[src/rtl/fetch_stage_pkg.sv]
// Shared fetch-stage constants and the per-edge action decode used by the PC and IF/ID registers.
// Optional build macro FETCH_ALIGN_CHECK_EN is consumed by fetch_stage and fetch_pc_reg.
package fetch_stage_pkg;

    localparam int unsigned FS_DATA_WIDTH   = 32;
    localparam logic [31:0] FS_RESET_VECTOR = 32'h0000_0000;
    localparam logic [31:0] FS_NOP_INSTR    = 32'h0000_0013;

    typedef enum logic [2:0] {
        ACT_EXC   = 3'd0,
        ACT_BR    = 3'd1,
        ACT_FLUSH = 3'd2,
        ACT_STALL = 3'd3,
        ACT_FETCH = 3'd4,
        ACT_MISS  = 3'd5
    } fetch_act_e;

    // Exactly one action per edge; earlier arguments win.
    function automatic fetch_act_e fetch_action(
        input logic exc,
        input logic br,
        input logic fl,
        input logic st,
        input logic cv
    );
        if (exc)     return ACT_EXC;
        else if (br) return ACT_BR;
        else if (fl) return ACT_FLUSH;
        else if (st) return ACT_STALL;
        else if (cv) return ACT_FETCH;
        else         return ACT_MISS;
    endfunction

endpackage

[src/rtl/fetch_stage_pc_reg.sv]
// Program counter register (module fetch_pc_reg) with prioritised next-PC selection.
// With FETCH_ALIGN_CHECK_EN defined, redirect targets load with bits [1:0] cleared.
module fetch_pc_reg
    import fetch_stage_pkg::*;
#(
    parameter int unsigned              DATA_WIDTH   = FS_DATA_WIDTH,
    parameter logic [DATA_WIDTH-1:0]    RESET_VECTOR = DATA_WIDTH'(FS_RESET_VECTOR)
) (
    input  logic                  clk,
    input  logic                  reset,
    input  fetch_act_e            i_act,
    input  logic [DATA_WIDTH-1:0] i_exc_target,
    input  logic [DATA_WIDTH-1:0] i_br_target,
    output logic [DATA_WIDTH-1:0] o_pc
);

    logic [DATA_WIDTH-1:0] r_pc;
    logic [DATA_WIDTH-1:0] w_next_pc;
    logic [DATA_WIDTH-1:0] w_exc_target;
    logic [DATA_WIDTH-1:0] w_br_target;

`ifdef FETCH_ALIGN_CHECK_EN
    assign w_exc_target = {i_exc_target[DATA_WIDTH-1:2], 2'b00};
    assign w_br_target  = {i_br_target[DATA_WIDTH-1:2], 2'b00};
`else
    assign w_exc_target = i_exc_target;
    assign w_br_target  = i_br_target;
`endif

    always_comb begin
        w_next_pc = r_pc;
        case (i_act)
            ACT_EXC:   w_next_pc = w_exc_target;
            ACT_BR:    w_next_pc = w_br_target;
            ACT_FETCH: w_next_pc = r_pc + DATA_WIDTH'(4);
            default:   w_next_pc = r_pc;
        endcase
    end

    always_ff @(posedge clk or negedge reset) begin
        if (!reset) r_pc <= RESET_VECTOR;
        else        r_pc <= w_next_pc;
    end

    assign o_pc = r_pc;

endmodule

[src/rtl/fetch_stage.sv]
// Instruction-fetch stage: PC drive to the I-cache and the IF/ID output register.
// Define FETCH_ALIGN_CHECK_EN to add fetch_misaligned_out and word-align redirect targets.
module fetch_stage
    import fetch_stage_pkg::*;
#(
    parameter int unsigned              DATA_WIDTH   = FS_DATA_WIDTH,
    parameter logic [DATA_WIDTH-1:0]    RESET_VECTOR = DATA_WIDTH'(FS_RESET_VECTOR),
    parameter logic [DATA_WIDTH-1:0]    NOP_INSTR    = DATA_WIDTH'(FS_NOP_INSTR)
) (
    input  logic                  clk,
    input  logic                  reset,
    input  logic                  stall,
    input  logic                  flush,
    input  logic                  exception,
    input  logic [DATA_WIDTH-1:0] exception_handler_address,
    input  logic [DATA_WIDTH-1:0] cache_in,
    input  logic                  cache_valid,
    input  logic [DATA_WIDTH-1:0] branch_target,
    input  logic                  branch,
    output logic [DATA_WIDTH-1:0] fetch_address_out,
    output logic [DATA_WIDTH-1:0] instruction_address_out,
    output logic [DATA_WIDTH-1:0] pc_plus_4_out,
    output logic [DATA_WIDTH-1:0] instruction_out,
`ifdef FETCH_ALIGN_CHECK_EN
    output logic                  fetch_misaligned_out,
`endif
    output logic                  instruction_valid_out
);

    fetch_act_e            w_act;
    logic [DATA_WIDTH-1:0] w_pc;
    logic [DATA_WIDTH-1:0] r_instr_addr;
    logic [DATA_WIDTH-1:0] r_pc_plus_4;
    logic [DATA_WIDTH-1:0] r_instr;
    logic                  r_valid;

    assign w_act = fetch_action(exception, branch, flush, stall, cache_valid);

    fetch_pc_reg #(
        .DATA_WIDTH   (DATA_WIDTH),
        .RESET_VECTOR (RESET_VECTOR)
    ) u_pc_reg (
        .clk          (clk),
        .reset        (reset),
        .i_act        (w_act),
        .i_exc_target (exception_handler_address),
        .i_br_target  (branch_target),
        .o_pc         (w_pc)
    );

    // IF/ID register: redirects, flushes and misses all insert a bubble; stall holds everything.
    always_ff @(posedge clk or negedge reset) begin
        if (!reset) begin
            r_instr_addr <= '0;
            r_pc_plus_4  <= '0;
            r_instr      <= NOP_INSTR;
            r_valid      <= 1'b0;
        end else begin
            case (w_act)
                ACT_STALL: ;
                ACT_FETCH: begin
                    r_instr      <= cache_in;
                    r_instr_addr <= w_pc;
                    r_pc_plus_4  <= w_pc + DATA_WIDTH'(4);
                    r_valid      <= 1'b1;
                end
                default: begin
                    r_instr <= NOP_INSTR;
                    r_valid <= 1'b0;
                end
            endcase
        end
    end

`ifdef FETCH_ALIGN_CHECK_EN
    logic r_misaligned;

    always_ff @(posedge clk or negedge reset) begin
        if (!reset) r_misaligned <= 1'b0;
        else        r_misaligned <= ((w_act == ACT_EXC) && (exception_handler_address[1:0] != 2'b00))
                                 || ((w_act == ACT_BR)  && (branch_target[1:0] != 2'b00));
    end

    assign fetch_misaligned_out = r_misaligned;
`endif

    assign fetch_address_out       = w_pc;
    assign instruction_address_out = r_instr_addr;
    assign pc_plus_4_out           = r_pc_plus_4;
    assign instruction_out         = r_instr;
    assign instruction_valid_out   = r_valid;

endmodule

[config.mk]
export PLATFORM = asap7
export DESIGN_NAME = fetch_stage
export DESIGN_NICKNAME = d
export VERILOG_FILES = /design/src/rtl/fetch_stage_pkg.sv /design/src/rtl/fetch_stage_pc_reg.sv /design/src/rtl/fetch_stage.sv
export SDC_FILE = /design/constraint.sdc
export NUM_CORES = 1
export LEC_CHECK = 0
export ABC_AREA = 1
export CAP_MARGIN = 20
export CORE_MARGIN = 2.5
export CORE_UTILIZATION = 65
export CORNER = WC
export CTS_BUF_LIST = BUFx4_ASAP7_75t_R
export DETAILED_ROUTE_END_ITERATION = 6
export DONT_BUFFER_PORTS = 1
export MAX_ROUTING_LAYER = M5
export PLACE_DENSITY = 0.85
export SLEW_MARGIN = 20
export SYNTH_ARGS = -nofsm -noshare
export SYNTH_HDL_FRONTEND = slang
export SYNTH_SLANG_ARGS = --single-unit
[constraint.sdc]
# times in ps, capacitances in fF
create_clock -name clk -period 490 [get_ports clk]
set_input_delay 98 -clock clk [delete_from_list [all_inputs] [get_ports clk]]
set_output_delay 98 -clock clk [all_outputs]
set_load 0.5 [all_outputs]
== Word-level counts from Yosys, hierarchy flattened ==
Cells that the tools add are included.

* Shift operators: 0
* $add $sub $neg: 1
* Equality and inequality tests: 3
* Divide/modulo/power cells: 0
* Mux-type cells: 8
* Reductions and logical operators: 2
* Bitwise gates (word level): 0
* Order comparisons: 0
* $mul: 0

{| class="wikitable"
|+ Operators by type and width
! operator !! count
|-
| case mux 32 bit (3 select lines) || 1
|-
| case mux 32 bit (2 select lines) || 1
|-
| adder 32 x 3 -> 32 bit (second input constant) || 1
|-
| two-way mux 3 bit || 4
|-
| == test 3 x 1 -> 1 bit (second input constant) || 1
|-
| == test 3 x 2 -> 1 bit (second input constant) || 1
|-
| == test 3 bit (second input constant) || 1
|-
| logical NOT 3 bit || 1
|-
| nonzero test 3 bit || 1
|-
| case mux 1 bit (2 select lines) || 1
|-
| two-way mux 1 bit || 1
|}

* Bits of input ports: 103
* Latch bits: 0
* Memories kept: 0
* Memory bits (read-only): 0
* Output and inout bits: 129
* Flip-flop bits (word level): 129
* Memory bits (writable): 0
* Word-level logic and storage cells: 19

== Longest topological paths before layout ==
Gate-level depths: netlist of the first run.

* Depth after elaboration: 7
* Mapped depth: 10
* Depth with buffers taken out: 9

== Modules after synthesis ==
A second synthesis of the first run with hierarchy kept.

* Cell total of the unflattened synthesis: 921
* Area total of the unflattened synthesis: 121.029 um^2

{| class="wikitable"
|+ Modules (own cells, without submodules)
! module !! times used !! seq. area each (um^2) !! cells each !! area each (um^2)
|-
| fetch_stage || 1 || 36.013 || 586 || 79.111
|-
| fetch_pc_reg || 1 || 12.131 || 335 || 41.918
|}

== Worst setup path after synthesis of the first run ==
Ideal clock, no wire load.

* Kind: flip-flop to flip-flop
* Start: reg u_pc_reg.r_pc[3] (netlist: u_pc_reg.o_pc[3])
* End: reg u_pc_reg.r_pc[18] (netlist: u_pc_reg.o_pc[18])
* Stages on the path, launching flop included: 9
* Buffers on the path: 0
* Clock period less this slack: 396.8 ps
* Data arrival time: 359.5 ps
* Slack: 93.2 ps
* Setup time: 37.3 ps
* Data required time: 452.7 ps
* Cell sequence: DFFASRHQNx1 -> NOR2x2 -> NAND2x2 -> NOR2x2 -> NAND2x2 -> INVx4 -> NAND2x2 -> NAND2x1 -> AOI21x1

* Longest elaborated chain between the ends: 2

{| class="wikitable"
|+ Ends and longest elaborated chain
! item !! line !! RTL
|-
| from (decl) || fetch_stage_pc_reg.sv:17 || <nowiki>logic [DATA_WIDTH-1:0] r_pc;</nowiki>
|-
| from (signal assigned) || fetch_stage_pc_reg.sv:42 || <nowiki>else r_pc <= w_next_pc;</nowiki>
|-
| adder 32 x 3 -> 32 bit || fetch_stage_pc_reg.sv:35 || <nowiki>ACT_FETCH: w_next_pc = r_pc + DATA_WIDTH'(4);</nowiki>
|-
| case mux 32 bit (3 select lines) || fetch_stage_pc_reg.sv:32 || <nowiki>case (i_act)</nowiki>
|}

No other way between the ends.
A chain may end at the register's enable or synchronous reset.

== Worst setup path in the final report of the first run ==
* Start: reg u_pc_reg.r_pc[5] (netlist: u_pc_reg.o_pc[5])
* End: reg u_pc_reg.r_pc[10] (netlist: u_pc_reg.o_pc[10])

The elaborated chain is that of the path after synthesis.

==> impl_metrics.tcl, run 1 <==
set metrics [dict create \
    status "completed" \
    rsz0062_at_grt "false" \
    synth_seq_cells 127 \
    grt_pass1_wl_mm 4.059 \
    final.setup.tns_ps 0 \
    gp_congestion 0.6247 \
    setup_viol_count_final 0 \
    fmax_ghz 2.274 \
    synth_top_area_frac 0.4536 \
    worstHoldStart "exception_handler_address[30]" \
    numCtsBuffers 17 \
    post_drt_wl_per_cell_um 2.645 \
    synth_most_common_cell "INVx1" \
    pre_cts_slack_ps 59.37 \
    h-tree-depth 4 \
    cp-end-kind "register" \
    yosys.area.top_type "DFFASRHQNx1" \
    leakagePower_uw 0.9913 \
    grt-ovfl-total 0 \
    post-route-period-util 0.8974 \
    place_hpwl_mm 2.097 \
    row_count 46 \
    synthTopCellsByCount "INVx1 (140), DFFASRHQNx1 (127), NOR2x1 (81)" \
    skew_ps 8.171 \
    holdWs_ps 7.350 \
    grt_pass1_vias 7017 \
    total_power_uw 542.4 \
    ctsLongestPathBuffers 2 \
    drt_iter0_markers 142 \
    cp-start-kind "register" \
    cts.sinks 127 \
    grt_use_total 0.1327 \
    clock_latency_ps 111 \
    syn-instance-count 780 \
    rrSetupSlack_ps 50 \
    synthArstFlopShare 1.000 \
    synth.avg_cell_area_um2 0.1361 \
    reg2reg_depth 7 \
    ir_worst_vdd_uv 1959 \
    fin_crit_ps 439.7 \
    synth_cell_type_count 32 \
    vias 7637 \
    yosysSeqAreaShare 0.4536 \
    cts_tree "done" \
    min_to "u_pc_reg.o_pc[30]$_DFFE_PN0P_" \
    worst_hold_path_type "in -> reg" \
    drt-total-wl_mm 2.732 \
    synth_area_leaders "DFFASRHQNx1 (45%), NOR2x1 (6.7%), INVx1 (5.8%)" \
    maxSlewViolCount 0 \
    relSlewSlack 0.2576 \
    syn_area_um2 106.1 \
    root_buffer "BUFx4" \
    die_area_um2 316.0 \
    power_density_nw_per_um2 4610 \
    coreArea_um2 157.6 \
    drive_gt1_frac 0.1732 \
    maxCapViolations 0 \
    critPathKind "reg -> reg" \
    min_path_cells 2 \
    worstPathArrival_ps 517 \
    cp_data_required_time_ps 568 \
    antenna_left 0 \
    io_pins 232 \
    via_per_inst 7.393 \
    rr_endpoint "u_pc_reg.o_pc[10]$_DFFE_PN0P_" \
    dr.pass1.iters 4 \
    grt_max_degree 128 \
    initial_core_util 0.6734 \
    ys.flop_type "DFFASRHQNx1" \
    yosys_warnings 1 \
    layout.nets 1031 \
    worst_slew_pin_slew_ps 237.6 \
    syn2layout_area_growth_pct 10.87 \
    path_clk_slew_ps 34 \
    die_w_um 17.78 \
    worst_slack_ps 50.29 \
    r2r-start "u_pc_reg.o_pc[5]$_DFFE_PN0P_" \
    antenna_cells 0 \
    die_h_um 17.78 \
    hold_viol 0 \
    critPathMaxFanout 6 \
    port_buffers 0 \
    drc_errors 0 \
]
[how the worst max path moves through the flow]
stage | startpoint | slack [ps] | endpoint
2_1_floorplan | u_pc_reg.o_pc[3]$_DFFE_PN0P_ | 93 | u_pc_reg.o_pc[18]$_DFFE_PN0P_
3_3_place_gp | u_pc_reg.o_pc[5]$_DFFE_PN0P_ | 61 | u_pc_reg.o_pc[10]$_DFFE_PN0P_
3_5_place_dp | u_pc_reg.o_pc[5]$_DFFE_PN0P_ | 59 | u_pc_reg.o_pc[10]$_DFFE_PN0P_
4_1_cts | u_pc_reg.o_pc[5]$_DFFE_PN0P_ | 52 | u_pc_reg.o_pc[10]$_DFFE_PN0P_
5_1_grt | u_pc_reg.o_pc[5]$_DFFE_PN0P_ | 32 | u_pc_reg.o_pc[10]$_DFFE_PN0P_
6_report | u_pc_reg.o_pc[5]$_DFFE_PN0P_ | 50 | u_pc_reg.o_pc[10]$_DFFE_PN0P_
[through the flow]
step,utilization,cell area (um^2),instances
floorplan,-,111.6,906
global placement,0.6916,109.0,932
detailed placement,0.6916,109.0,932
CTS,0.7373,116.2,1023
global route,0.7465,117.7,1033
finish,0.7465,117.7,1033
[registers in the layout, indices dropped and copies added (netlist names)]
name,cells
instruction_out,32
pc_plus_4_out,30
instruction_address_out,32
instruction_valid_out,1
u_pc_reg.o_pc,32
[per-layer routing]
layer / vias to the layer above / global-route usage / wire (um)
M1: 2646 / - / -
M5: 0 / 0.04030 / 189
M2: 4049 / 0.1801 / 717
M4: 180 / 0.06970 / 475
M3: 762 / 0.2092 / 1349
M7: - / - / 0
M6: 0 / - / 0
[where the power goes]
group | total (uW) | switching, uW | internal, uW
combinational | 124 | 74.3 | 49.3
clock | 149 | 90.1 | 59.1
sequential | 269 | 31.9 | 237
total | 542 | 196 | 345
[worst max-delay path: stages, from the launching register on]
cell and delay (ps):
DFFASRHQNx1 133, NOR2x1 50, NAND2x1 40, NOR2x2 40
NAND2x1 50, AND2x2 46, OAI21x1 26, AOI21x1 20
[cells in the final DEF, fill, tap and decap left out, types with 2 or more instances in the layout]
| cell type | n |
|---|---|
| AND2x2 | 11 |
| OAI21x1 | 39 |
| NOR2x1 | 81 |
| TIEHIx1 | 127 |
| AO22x1 | 3 |
| BUFx24 | 2 |
| NOR2x2 | 5 |
| INVx2 | 11 |
| BUFx4 | 18 |
| OA21x2 | 6 |
| INVx4 | 4 |
| NAND2x1 | 57 |
| AND3x1 | 55 |
| DFFASRHQNx1 | 127 |
| INVx3 | 5 |
| AO21x1 | 39 |
| OR3x1 | 5 |
| NAND3x1 | 9 |
| AOI22x1 | 6 |
| OA22x2 | 3 |
| AO32x1 | 29 |
| INVx1 | 139 |
| BUFx2 | 79 |
| NAND2x2 | 11 |
| AOI211x1 | 26 |
| BUFx3 | 3 |
| AOI21x1 | 34 |
[kinds of logic (layout without fill, tap and decap cells)]
group	after synthesis	after routing	synth area share
buffers and inverters	228	263	0.1241
AO/OA/AOI/OAI	186	186	0.2098
AND/OR/NAND/NOR	238	238	0.2121
flip-flops	127	127	0.4536
other	1	127	0.0004121
[timing repair]
| item | in CTS | in global routing |
|---|---|---|
| hold buffers | 59 | 8 |
| setup buffers | 0 | 0 |
| hold endpoints to repair | 180 | 32 |
[area by class of cell]
type / instances / area, um^2
fill: 768 / 39.95
clock buffer: 18 / 1.837
sequential: 127 / 48.14
tie: 127 / 5.555
clock inverter: 14 / 0.9623
tap: 92 / 2.683
timing repair buffer: 86 / 7.217
inverter: 145 / 6.474
multi-input combinational: 424 / 44.79
Note: power is estimated with default switching activity, not from simulation.
==> run 2: changes to the inputs <==
CORE_MARGIN = unset   (was 2.5)
==> impl_metrics.tcl, run 2 (synthesis gave the netlist of run 1 again) <==
set metrics [dict create \
    intPower_uw 351.6 \
    setup_viol_count_final 0 \
    worst_hold_path_type "in -> reg" \
    die_area_um2 218.4 \
    cp_slowest_cell "DFFASRHQNx1" \
    final.setup.tns_ps 0 \
    coreArea_um2 161.7 \
    total_power_uw 563.1 \
    leakagePower_uw 1.015 \
    path_common_cell "NAND2x1" \
    pre_cts_slack_ps 1.053 \
    via_per_inst 7.215 \
    post-route-period-util 0.8965 \
    layout.nets 1035 \
    post_drt_wl_per_cell_um 2.269 \
    critPathTopFamily "simple AND/OR/NAND/NOR gates" \
    vias 7496 \
    max_stage_delay_ps 136 \
    worst_slew_pin_slew_ps 172.6 \
    hold_viol 0 \
    die_w_um 14.78 \
    min_path_cells 2 \
    io_pins 232 \
    drc_errors 0 \
    grt_pass1_wl_mm 3.594 \
    cp-start-kind "register" \
    fmax_ghz 2.276 \
    worst_slack_ps 50.70 \
    drt_iter0_markers 206 \
    p_sw_uw 210.5 \
    numCtsBuffers 17 \
    cp-end-kind "register" \
    cts.sinks 127 \
    initial_core_util 0.6562 \
    critPathKind "reg -> reg" \
    relSlewSlack 0.4608 \
    fin_util 0.7395 \
    crit_start "u_pc_reg.o_pc[5]$_DFFE_PN0P_" \
    pwr-share-comb 0.218 \
    maxSlewViolCount 0 \
    syn2layout_area_growth_pct 12.69 \
    multi_input_area_um2 44.79 \
    drive_gt1_frac 0.1757 \
    maxCapViolations 0 \
    grt_pass1_vias 7080 \
    worstPathArrival_ps 518 \
    antenna_cells 0 \
    seq_power_share 0.476 \
    h-tree-depth 4 \
    root_buffer "BUFx4" \
    rsz0062_at_grt "false" \
    grt_use_total 0.1726 \
    die_h_um 14.78 \
    r2r-start "u_pc_reg.o_pc[5]$_DFFE_PN0P_" \
    cp_data_required_time_ps 569 \
    holdWs_ps 7.203 \
    critPathMaxFanout 6 \
    power_density_nw_per_um2 4708 \
    dr.pass1.iters 5 \
    clkPwrFrac 0.306 \
    clock_latency_ps 111 \
    n_fill_cell 785 \
    crit_buf_inv 0 \
    final_common_cell "INVx1" \
    grt-ovfl-total 0 \
    port_buffers 0 \
    fin_crit_ps 439.3 \
    skew_ps 8.386 \
    reg2reg_depth 7 \
    path_clk_slew_ps 39 \
    drt-total-wl_mm 2.358 \
    ir_worst_vdd_uv 2063 \
    min_to "u_pc_reg.o_pc[23]$_DFFE_PN0P_" \
    row_count 47 \
    regArea_um2 48.14 \
    rr_endpoint "u_pc_reg.o_pc[26]$_DFFE_PN0P_" \
    crit_chain "NOR2x1 -> NAND2x1 -> NOR2x2 -> NAND2x1 -> OA21x2 -> NAND2x1 -> AOI21x1" \
    place_hpwl_mm 1.739 \
    grt_max_degree 128 \
    worstHoldStart "exception_handler_address[23]" \
    final_cell_mix "INVx1 (140), DFFASRHQNx1 (127), TIEHIx1 (127), NOR2x1 (81), BUFx2 (78)" \
    antenna_left 0 \
    ctsLongestPathBuffers 2 \
    cts_tree "done" \
    status "completed" \
    gp_congestion 0.6420 \
    rrSetupSlack_ps 51 \
    netSwitchingFraction 0.3738 \
]
-- run 2: final cells by class --
type / count / share of cell area
clock buffer: 17 / 0.01451
sequential: 127 / 0.4025
inverter: 145 / 0.05400
timing repair buffer: 90 / 0.06485
tie: 127 / 0.04645
clock inverter: 15 / 0.02024
tap: 94 / 0.02292
multi-input combinational: 424 / 0.3745
-- run 2: worst max-delay path by stage --
stage | end | depth (start not counted)
after floorplan | u_pc_reg.o_pc[18]$_DFFE_PN0P_ | 8
after global placement | instruction_out[4]$_DFFE_PN1N_ | 5
after detailed placement | instruction_out[1]$_DFFE_PN1N_ | 5
after CTS | u_pc_reg.o_pc[10]$_DFFE_PN0P_ | 7
after global routing | u_pc_reg.o_pc[26]$_DFFE_PN0P_ | 7
final | u_pc_reg.o_pc[26]$_DFFE_PN0P_ | 7
-- run 2: worst reg2reg max path: stages (launching register included) --
cell and delay (ps):
DFFASRHQNx1 136, NOR2x1 50, NAND2x1 39, NOR2x2 41, NAND2x1 49, OA21x2 47
NAND2x1 24, AOI21x1 21
-- run 2: routing by layer --
| metal | vias to the layer above | wire length [um] | global-route usage |
|---|---|---|---|
| M1 | 2654 | - | - |
| M2 | 3949 | 687 | 0.2620 |
| M3 | 735 | 1153 | 0.2784 |
| M4 | 158 | 356 | 0.06146 |
| M5 | 0 | 160 | 0.04842 |
| M6 | 0 | 0 | - |
| M7 | - | 0 | - |
-- run 2: repair_timing --
| action | 4_1_cts | 5_1_grt |
|---|---|---|
| endpoints found under the hold margin | 186 | 34 |
| setup buffers | 0 | 0 |
| hold buffers | 65 | 5 |
-- run 2: power groups by stage --
stage | sequential (uW) | combinational [uW] | clock (uW)
after floorplan | 263 | 104 | 0
after global placement | 273 | 106 | 0
after detailed placement | 273 | 108 | 0
after CTS | 268 | 121 | 172
after global routing | 270 | 131 | 180
final | 268 | 123 | 172
-- run 2: per-stage QoR --
step | cells | cell area (um^2)
5_1_grt | 1039 | 119.6
6_report | 1039 | 119.6
3_5_place_dp | 933 | 109.2
3_3_place_gp | 933 | 109.2
2_1_floorplan | 906 | 111.6
4_1_cts | 1030 | 118.2
==> run 3: changes to the inputs <==
CORE_ASPECT_RATIO = 0.75   (was unset)
GPL_ROUTABILITY_DRIVEN = 0   (was unset)
==> impl_metrics.tcl, run 3 (synthesis gave the netlist of run 1 again) <==
set metrics [dict create \
    final_cell_mix "INVx1 (139), DFFASRHQNx1 (127), TIEHIx1 (127), NOR2x1 (81), BUFx2 (80)" \
    fin_crit_ps 437.7 \
    pre_cts_slack_ps 14.67 \
    skew_ps 6.993 \
    port_buffers 0 \
    rsz0062_at_grt "false" \
    dpl_cell_area_um2 108.7 \
    worst_slew_pin_slew_ps 180.3 \
    status "completed" \
    leakagePower_uw 1.009 \
    drt-total-wl_mm 2.367 \
    clkPwrFrac 0.285 \
    coreArea_um2 158.6 \
    h-tree-depth 4 \
    vias 7516 \
    design_area_um2 117.9 \
    via_per_inst 7.333 \
    syn2layout_area_growth_pct 11.13 \
    cts_tree "done" \
    die_w_um 16.75 \
    worst_hold_path_type "in -> reg" \
    postCtsSetupBuffers 0 \
    p_sw_uw 198.0 \
    root_buffer "BUFx4" \
    path_clk_slew_ps 35 \
    die_h_um 13.07 \
    maxCapViolations 0 \
    antenna_left 0 \
    worstPathArrival_ps 515 \
    total_power_uw 547.0 \
    grt_max_degree 128 \
    netSwitchingFraction 0.3619 \
    grt-ovfl-total 0 \
    final.setup.tns_ps 0 \
    grt_pass1_vias 7178 \
    worst_slack_ps 52.31 \
    power_density_nw_per_um2 4638 \
    place_hpwl_mm 1.729 \
    maxSlewViolCount 0 \
    post-route-period-util 0.8933 \
    critPathMaxFanout 7 \
    io_pins 232 \
    ir_worst_vdd_uv 2819 \
    cts.sinks 127 \
    die_area_um2 218.9 \
    dr.pass1.iters 4 \
    drc_errors 0 \
    seq_power_share 0.491 \
    cp-start-kind "register" \
    drt_iter0_markers 125 \
    grt_use_total 0.1712 \
    row_count 40 \
    intPower_uw 348.0 \
    antenna_cells 0 \
    setup_viol_count_final 0 \
    hold_viol 0 \
    post_drt_wl_per_cell_um 2.309 \
    initial_core_util 0.6690 \
    postCtsHoldBufs 63 \
    holdWs_ps 11.21 \
    numCtsBuffers 17 \
    cp-end-kind "register" \
    drive_gt1_frac 0.1767 \
    fmax_ghz 2.285 \
    grt_pass1_wl_mm 3.638 \
    layout.nets 1035 \
    relSlewSlack 0.4367 \
    ctsLongestPathBuffers 2 \
    cp_data_required_time_ps 567 \
    pwr-share-comb 0.224 \
    final_common_cell "INVx1" \
    critPathKind "reg -> reg" \
    clock_latency_ps 109 \
]
==> run 3: path summary, 6_finish.rpt <==
path	cells past startpoint	from	to	slack, ps
min reg2reg	1	pc_plus_4_out[9]$_DFFE_PN0P_	pc_plus_4_out[9]$_DFFE_PN0P_	82
min in group asynchronous	2	reset	instruction_out[29]$_DFFE_PN0N_	15
max in group asynchronous	4	reset	instruction_address_out[17]$_DFFE_PN0P_	299
min	2	exception_handler_address[19]	u_pc_reg.o_pc[19]$_DFFE_PN0P_	11
max reg2reg	8	u_pc_reg.o_pc[6]$_DFFE_PN0P_	u_pc_reg.o_pc[18]$_DFFE_PN0P_	52
max	8	u_pc_reg.o_pc[6]$_DFFE_PN0P_	u_pc_reg.o_pc[18]$_DFFE_PN0P_	52
==> run 3: worst max-delay path, stage by stage (launching register included) <==
cell         delay [ps]
DFFASRHQNx1         136
NOR2x1               50
NAND2x1              39
NOR2x2               37
NAND2x2              49
INVx4                22
NAND2x2              24
NAND2x1              27
AOI21x1              20
==> run 3: layout make-up <==
type	count	area, um^2
fill	753	40.69
inverter	145	6.474
sequential	127	48.14
multi-input combinational	424	44.79
timing repair buffer	90	7.669
clock buffer	18	1.837
tap	80	2.333
clock inverter	14	1.137
tie	127	5.555
==> run 3: metrics by stage <==
stage / util / cells
final: 0.7435 / 1025
after global placement: 0.6853 / 919
after CTS: 0.7336 / 1014
after detailed placement: 0.6853 / 919
after floorplan: - / 906
after global routing: 0.7435 / 1025
==> run 3: power groups by stage <==
stage	registers, uW	clock network, uW	logic (uW)
after global placement	273	0	105
after detailed placement	274	0	107
after global routing	271	164	130
after floorplan	263	0	104
after CTS	269	155	120
final	269	156	122
==> run 3: routing by layer <==
layer / track usage / vias up / wire [um]
M5: 0.04686 / 0 / 150
M6: - / 0 / 0
M2: 0.2657 / 3943 / 717
M7: - / - / 0
M1: - / 2654 / -
M4: 0.06682 / 168 / 368
M3: 0.2674 / 751 / 1130
